**config.mk**
```make
export PLATFORM = ihp-sg13g2
export DESIGN_NAME = mtimer_nch
export DESIGN_NICKNAME = d
export VERILOG_FILES = /design/src/rtl/mtimer_nch.sv
export SDC_FILE = /design/constraint.sdc
export NUM_CORES = 2
export LEC_CHECK = 0
export BUFFER_PORTS_ARGS = -buffer_cell sg13g2_buf_2
export CAP_MARGIN = 20
export CORE_ASPECT_RATIO = 1.2
export CORE_MARGIN = 24
export CORE_UTILIZATION = 58
export CTS_BUF_LIST = sg13g2_buf_16
export DETAILED_ROUTE_END_ITERATION = 10
export GPL_TIMING_DRIVEN = 0
export PLACE_DENSITY = 0.87
export REMOVE_ABC_BUFFERS = 1
export SYNTH_ARGS = -nofsm -noshare
export SYNTH_HDL_FRONTEND = slang
export SYNTH_HIERARCHICAL = 1
export SYNTH_SLANG_ARGS = --single-unit
```
**constraint.sdc**
```tcl
create_clock -name clk -period 4.8 [get_ports clk]
set_input_delay 0.96 -clock clk [delete_from_list [all_inputs] [get_ports clk]]
set_output_delay 0.96 -clock clk [all_outputs]
set_load 0.01 [all_outputs]
```
**src/rtl/mtimer_nch.sv**
```systemverilog
// mtimer_nch: prescaled free-running machine timer with NCH compare channels.
//
// A single counter of CNT_W bits advances once every PSC+1 cycles while
// enabled. Each channel compares the counter against its own compare value.
// The compare result is handled in one of three ways:
//   level     : the pending bit follows the compare result directly.
//   one-shot  : the pending bit latches once per arming.
//   periodic  : the pending bit latches, and the compare value advances by
//               PER on every cycle that still matches.
// Registers are reached through a word-addressed CSR port.
//
// Ports
//   clk, rst      clock; synchronous active-high reset
//   csr_we_i      write strobe, sampled at the clk edge
//   csr_addr_i    word address
//   csr_wdata_i   write data
//   csr_rdata_o   read data, a combinational mux of csr_addr_i
//   halt_i        debug halt; freezes counting when CTRL.HFRZ=1
//   irq_o         per-channel interrupt (IP & IE), registered
//   irq_any_o     OR of all channel interrupts, registered

// Per-channel compare, mode, and pending logic.
module mtimer_ch #(
    parameter int CNT_W = 64
) (
    input  logic             clk,
    input  logic             rst,
    input  logic [CNT_W-1:0] cnt,
    input  logic             cmp_lo_we,
    input  logic             cmp_hi_we,
    input  logic             mode_we,
    input  logic             per_we,
    input  logic             ip_w1c,
    input  logic [31:0]      wdata,
    output logic [CNT_W-1:0] cmp,
    output logic [31:0]      per,
    output logic [1:0]       mode,
    output logic             armed,
    output logic             ip
);
    logic ip_q;
    logic match;
    logic oneshot;
    logic periodic;
    logic set;

    assign match    = (cnt >= cmp);
    assign oneshot  = (mode == 2'd1);
    assign periodic = (mode == 2'd2);
    assign set      = (oneshot & armed & match) | (periodic & match);

    // Level mode (and reserved mode 3) exposes the raw compare result.
    assign ip = (oneshot | periodic) ? ip_q : match;

    always_ff @(posedge clk) begin
        if (rst) begin
            cmp   <= '1;
            per   <= '0;
            mode  <= '0;
            armed <= 1'b0;
            ip_q  <= 1'b0;
        end else begin
            if (per_we)
                per <= wdata;

            // A CSR write wins over the periodic reload and touches only one half.
            if (cmp_lo_we)
                cmp <= {cmp[CNT_W-1:32], wdata};
            else if (cmp_hi_we)
                cmp <= CNT_W'({wdata, cmp[31:0]});
            else if (periodic & match)
                cmp <= cmp + CNT_W'(per);

            if (mode_we) begin
                mode  <= wdata[1:0];
                armed <= (wdata[1:0] == 2'd1);
            end else if (oneshot & armed & match) begin
                armed <= 1'b0;
            end

            // A mode change drops a pending bit latched under the old mode.
            // Otherwise a new set wins over a W1C on the same edge.
            if (mode_we && (wdata[1:0] != mode))
                ip_q <= 1'b0;
            else
                ip_q <= (ip_q & ~ip_w1c) | set;
        end
    end
endmodule

module mtimer_nch #(
    parameter int CNT_W  = 64,
    parameter int NCH    = 4,
    parameter int PSC_W  = 16,
    parameter int ADDR_W = 6
) (
    input  logic              clk,
    input  logic              rst,
    input  logic              csr_we_i,
    input  logic [ADDR_W-1:0] csr_addr_i,
    input  logic [31:0]       csr_wdata_i,
    output logic [31:0]       csr_rdata_o,
    input  logic              halt_i,
    output logic [NCH-1:0]    irq_o,
    output logic              irq_any_o
);
    logic [CNT_W-1:0] cnt;
    logic [PSC_W-1:0] psc;
    logic [PSC_W-1:0] psc_cnt;
    logic             en;
    logic             hfrz;
    logic [NCH-1:0]   ie;

    logic [NCH-1:0][CNT_W-1:0] cmp;
    logic [NCH-1:0][63:0]      cmp_ext;
    logic [NCH-1:0][31:0]      per;
    logic [NCH-1:0][1:0]       mode;
    logic [NCH-1:0]            armed;
    logic [NCH-1:0]            ip;
    logic [63:0]               cnt_ext;

    logic ctrl_we, psc_we, cnt_lo_we, cnt_hi_we, ip_we, ie_we;
    logic clr, run, tick;

    assign ctrl_we   = csr_we_i && (csr_addr_i == ADDR_W'(0));
    assign psc_we    = csr_we_i && (csr_addr_i == ADDR_W'(1));
    assign cnt_lo_we = csr_we_i && (csr_addr_i == ADDR_W'(2));
    assign cnt_hi_we = csr_we_i && (csr_addr_i == ADDR_W'(3));
    assign ip_we     = csr_we_i && (csr_addr_i == ADDR_W'(4));
    assign ie_we     = csr_we_i && (csr_addr_i == ADDR_W'(5));

    assign clr  = ctrl_we & csr_wdata_i[1];
    assign run  = en & ~(hfrz & halt_i);
    assign tick = run & (psc_cnt == psc);

    always_ff @(posedge clk) begin
        if (rst) begin
            cnt     <= '0;
            psc_cnt <= '0;
            psc     <= '0;
            en      <= 1'b0;
            hfrz    <= 1'b0;
            ie      <= '0;
        end else begin
            if (ctrl_we) begin
                en   <= csr_wdata_i[0];
                hfrz <= csr_wdata_i[2];
            end
            if (psc_we)
                psc <= csr_wdata_i[PSC_W-1:0];
            if (ie_we)
                ie <= csr_wdata_i[NCH-1:0];

            if (psc_we | clr | tick)
                psc_cnt <= '0;
            else if (run)
                psc_cnt <= psc_cnt + PSC_W'(1);

            // A direct counter write beats CLR, and CLR beats the tick.
            if (cnt_lo_we)
                cnt <= {cnt[CNT_W-1:32], csr_wdata_i};
            else if (cnt_hi_we)
                cnt <= CNT_W'({csr_wdata_i, cnt[31:0]});
            else if (clr)
                cnt <= '0;
            else if (tick)
                cnt <= cnt + CNT_W'(1);
        end
    end

    for (genvar c = 0; c < NCH; c++) begin : g_ch
        mtimer_ch #(.CNT_W(CNT_W)) u_ch (
            .clk       (clk),
            .rst       (rst),
            .cnt       (cnt),
            .cmp_lo_we (csr_we_i && (csr_addr_i == ADDR_W'(8 + 2*c))),
            .cmp_hi_we (csr_we_i && (csr_addr_i == ADDR_W'(9 + 2*c))),
            .mode_we   (csr_we_i && (csr_addr_i == ADDR_W'(24 + c))),
            .per_we    (csr_we_i && (csr_addr_i == ADDR_W'(32 + c))),
            .ip_w1c    (ip_we & csr_wdata_i[c]),
            .wdata     (csr_wdata_i),
            .cmp       (cmp[c]),
            .per       (per[c]),
            .mode      (mode[c]),
            .armed     (armed[c]),
            .ip        (ip[c])
        );
        assign cmp_ext[c] = 64'(cmp[c]);
    end

    assign cnt_ext = 64'(cnt);

    always_ff @(posedge clk) begin
        if (rst) begin
            irq_o     <= '0;
            irq_any_o <= 1'b0;
        end else begin
            irq_o     <= ip & ie;
            irq_any_o <= |(ip & ie);
        end
    end

    always_comb begin
        csr_rdata_o = '0;
        case (csr_addr_i)
            ADDR_W'(0): csr_rdata_o = {29'b0, hfrz, 1'b0, en};
            ADDR_W'(1): csr_rdata_o = 32'(psc);
            ADDR_W'(2): csr_rdata_o = cnt_ext[31:0];
            ADDR_W'(3): csr_rdata_o = cnt_ext[63:32];
            ADDR_W'(4): csr_rdata_o = 32'(ip);
            ADDR_W'(5): csr_rdata_o = 32'(ie);
            default:    csr_rdata_o = '0;
        endcase
        for (int c = 0; c < NCH; c++) begin
            if (csr_addr_i == ADDR_W'(8 + 2*c))  csr_rdata_o = cmp_ext[c][31:0];
            if (csr_addr_i == ADDR_W'(9 + 2*c))  csr_rdata_o = cmp_ext[c][63:32];
            if (csr_addr_i == ADDR_W'(24 + c))   csr_rdata_o = {29'b0, armed[c], mode[c]};
            if (csr_addr_i == ADDR_W'(32 + c))   csr_rdata_o = per[c];
        end
    end
endmodule
```
==> results by group <==
Worst setup path
  • Critical R2R Launch: cnt[25]
  • CP max FO: 8
  • R2r endpoint: g_ch[3].u_ch/cmp[30]
  • CP cell instances: buf_2, buf_1, buf_1, nand2_1, nor2_1, buf_1, buf_1, and2_1, buf_1, buf_2, buf_1, buf_1, or3_1, buf_1, buf_1, buf_1, nor2_1, nor4_1, a221oi_1
  • CP bufs+invs: 12
  • Crit path depth: 19
  • Slowest stage delay, CP: roughly 300 ps
  • CP dominant cell by count: buf_1
  • Kind of critical path: input port to flop
  • Cell depth of the worst flop-to-flop path: 15
  • CP max-delay cell: buf_1
  • Flop2flop setup slack: a little under 600 ps
  • CP endpoint kind: flop
  • Required @ worst endpoint: ~5000 ps
  • Cell family with most CP delay: buffers and inverters
  • Worst EP arrival: approximately 5000 ps
  • Worst setup SP type: input port

Clocking
  • Root Driver: buf_16
  • H-tree Lvls: 4
  • CTS max path bufs: 3
  • Num CTS Buffers: 81
  • CTS tree: built
  • Skew-Pair Late Insertion Delay: between 300 and 400 ps
  • CTS Hold Bufs: 0
  • Clk sinks: between 500 and 600
  • Clock slew at reported path FFs: roughly 30 ps

STA
  • Slew margin rel.: 67.7%
  • RSZ-0062 raised after global routing: yes
  • F_max: about 210 MHz
  • Pins over their fanout limit: 1
  • Worst Hold Margin: ~330 ps
  • Final Hold Viols: 0
  • Slew Viols, Final: 0
  • Fin crit period: around 4800 ps
  • Skew final: 18.7 ps
  • Final setup vio count: 1
  • Fin crit share: 100%
  • Final critical-path setup slack: -10.2 ps
  • Setup tns final: -10.2 ps
  • Actual slew at the worst max-slew pin: between 800 and 900 ps

Synth
  • Avg Cell Area, Syn: 12.8 um^2
  • Area leader, netlist: dfrbpq_1
  • Synth warn: 7
  • Netlist cell types: 36
  • Post-synth design cell area: 82200 um^2
  • Synth top area share: just over 30%
  • Top cells by area, synth: dfrbpq_1 (30%), a21oi_1 (6.0%), o21ai_1 (5.4%)
  • Register bit count reported by yosys: about 510
  • Most common cell in the netlist: a21oi_1
  • Top_reg_cell synth: dfrbpq_1
  • Sequential fraction of the synthesis area: between 30% and 40%
  • Post-synth top cells: a21oi_1 (543), dfrbpq_1 (507), nand2_1 (505)
  • Post-Syn Instances: ~6400

GRT
  • Pin count of the biggest net entering global routing: 17
  • Grt ovf: 0
  • First-pass GRT wire length: 398 mm
  • Vias in the first global route: 48600
  • GRT Total Usage: between 15 and 20%
  • Initial antenna violation count: 2

Detailed routing
  • First-pass DRT Iterations: 6
  • Detail Route Antenna Nets: 0
  • Routed wire per std cell: between 30 and 40 um
  • Via density: just under 8
  • Routed WL: ~280 mm
  • Via count: about 56000
  • DRT iter0 DRCs: a little under 9000
  • Drt drc: 0

Floorplanning
  • Core area: 140000 um^2
  • Row cnt: 108
  • Die height: around 460 um
  • Initial Util: between 50% and 60%
  • Tap cell count: 0
  • Io pins: between 70 and 80
  • DIE AREA: about 180000 um^2
  • Die Width: 392 um

Pwr
  • Power, Total: just over 10 mW
  • Peak supply drop: about 0.0053 V
  • Total power divided by cell area: ~110 nW/um^2
  • Pleak: between 3000 and 4000 nW

Worst hold path
  • Hold endpoint: g_ch[2].u_ch/per[16]
  • Hold Startpoint: g_ch[2].u_ch/per[16]
  • Hold Crit Class: flop to flop
  • WHS Path Cells: 2

Status
  • Failing checks: max-fanout violations, negative setup slack
  • Status: finished, violations left

Place
  • Placed Instances: between 7000 and 8000
  • IO buf count: 78
  • DP Wirelength: roughly 230 mm
  • DP Area: between 80000 and 90000 um^2
  • Post-placement setup slack: -391 ps
  • Placer congestion estimate: roughly 0.6

Cells and area
  • Seq. cell area: about 25000 um^2
  • Share of cells above drive strength 1: under 10%
  • Design area: 89900 um^2
  • Filler cells: between 7000 and 8000
  • Fin util: approximately 64%
  • Final cell count without fillers: a little over 7000
  • Area grow syn2layout: 9.27%
  • Nets@finish: 7256
  • Multi-input combinational cell area: 49700 um^2

Job
  • Max-cap check violation count: 0
[where the power goes]
part / switching (mW) / total [mW] / internal [mW]
registers: 0.0602 / 5.53 / 5.47
logic: 0.578 / 0.852 / 0.273
clock network: 1.42 / 3.91 / 2.48
[cells in the final DEF, fill, tap and decap left out, types with 68 or more instances in the layout]
master | netlist | layout
a21o_1 | 112 | 112
a21oi_1 | 543 | 543
a221oi_1 | 157 | 157
a22oi_1 | 387 | 387
and2_1 | 178 | 178
and3_1 | 113 | 113
and4_1 | 68 | 68
buf_1 | 371 | 779
buf_16 | 0 | 82
buf_2 | 151 | 82
dfrbpq_1 | 507 | 507
inv_1 | 277 | 277
nand2_1 | 505 | 503
nand2b_1 | 384 | 384
nand3_1 | 166 | 166
nand4_1 | 172 | 172
nor2_1 | 457 | 457
nor2b_1 | 217 | 217
nor3_1 | 261 | 261
nor4_1 | 127 | 127
o21ai_1 | 493 | 493
or2_1 | 116 | 116
tiehi | 5 | 507
xnor2_1 | 224 | 224
xor2_1 | 143 | 143
[tightest hold or removal path, delay by kind of cell (launching register included)]
family          cells  cell delay [ps]
flops               1              180
compound gates      1               60
simple gates        1               50
[layer usage]
layer / wire [um] / vias up / global-route usage (%) / share of wire (%)
Metal4: 63800 / 765 / 8.96 / 23
Metal2: 102000 / 24800 / 43.4 / 36
Metal3: 109000 / 6586 / 27.7 / 39
Metal5: 7290 / - / 0.775 / 2.6
Metal1: - / 24000 / - / -
[timing repair]
action | in CTS | in global routing
endpoints found under the setup margin | 3 | 55
cloned | 0 | 0
pin swaps | 2 | 2
setup buffers | 3 | 2
gates resized for setup | 0 | 5
[worst max-delay path by stage]
stage | start | endpoint | slack (ps)
5_1_grt | csr_addr_i[1] | g_ch[0].u_ch/cmp[46] | -7
4_1_cts | csr_addr_i[1] | g_ch[3].u_ch/cmp[37] | 80
6_report | csr_addr_i[1] | g_ch[3].u_ch/cmp[30] | -10
2_1_floorplan | csr_addr_i[4] | g_ch[3].u_ch/cmp[50] | 570
3_5_place_dp | csr_addr_i[1] | g_ch[2].u_ch/cmp[33] | -390
3_3_place_gp | rst | g_ch[0].u_ch/cmp[10] | -3160
[kinds of logic after synthesis]
logic type                count (synthesis)  share of synthesized area, %
and+or+nand+nor                        2878                          32.0
AOI/OAI and AO/OA                      1697                          21.1
buffers and inverters                   923                          9.37
DFF                                     507                          30.2
xor gates and xnor gates                367                          6.48
muxes                                    35                         0.772
other                                     5                        0.0441
[registers in the layout, indices dropped and copies added, names as in the netlist]
register         flops
cnt                 64
psc                 16
en                   1
hfrz                 1
g_ch.u_ch/ip_q       4
ie                   4
irq_any_o            1
g_ch.u_ch/armed      4
irq_o                4
g_ch.u_ch/per      128
g_ch.u_ch/mode       8
g_ch.u_ch/cmp      256
psc_cnt             16
[layout make-up]
| cell class | count | area share [%] |
|---|---|---|
| sequential | 507 | 27.6 |
| tie | 507 | 4.09 |
| timing repair buffer | 863 | 7.16 |
| multi-input combinational | 4977 | 55.3 |
| antenna | 3 | 0.0182 |
| clock buffer | 82 | 4.14 |
| inverter | 277 | 1.68 |
(Power assumes the default switching activity.)
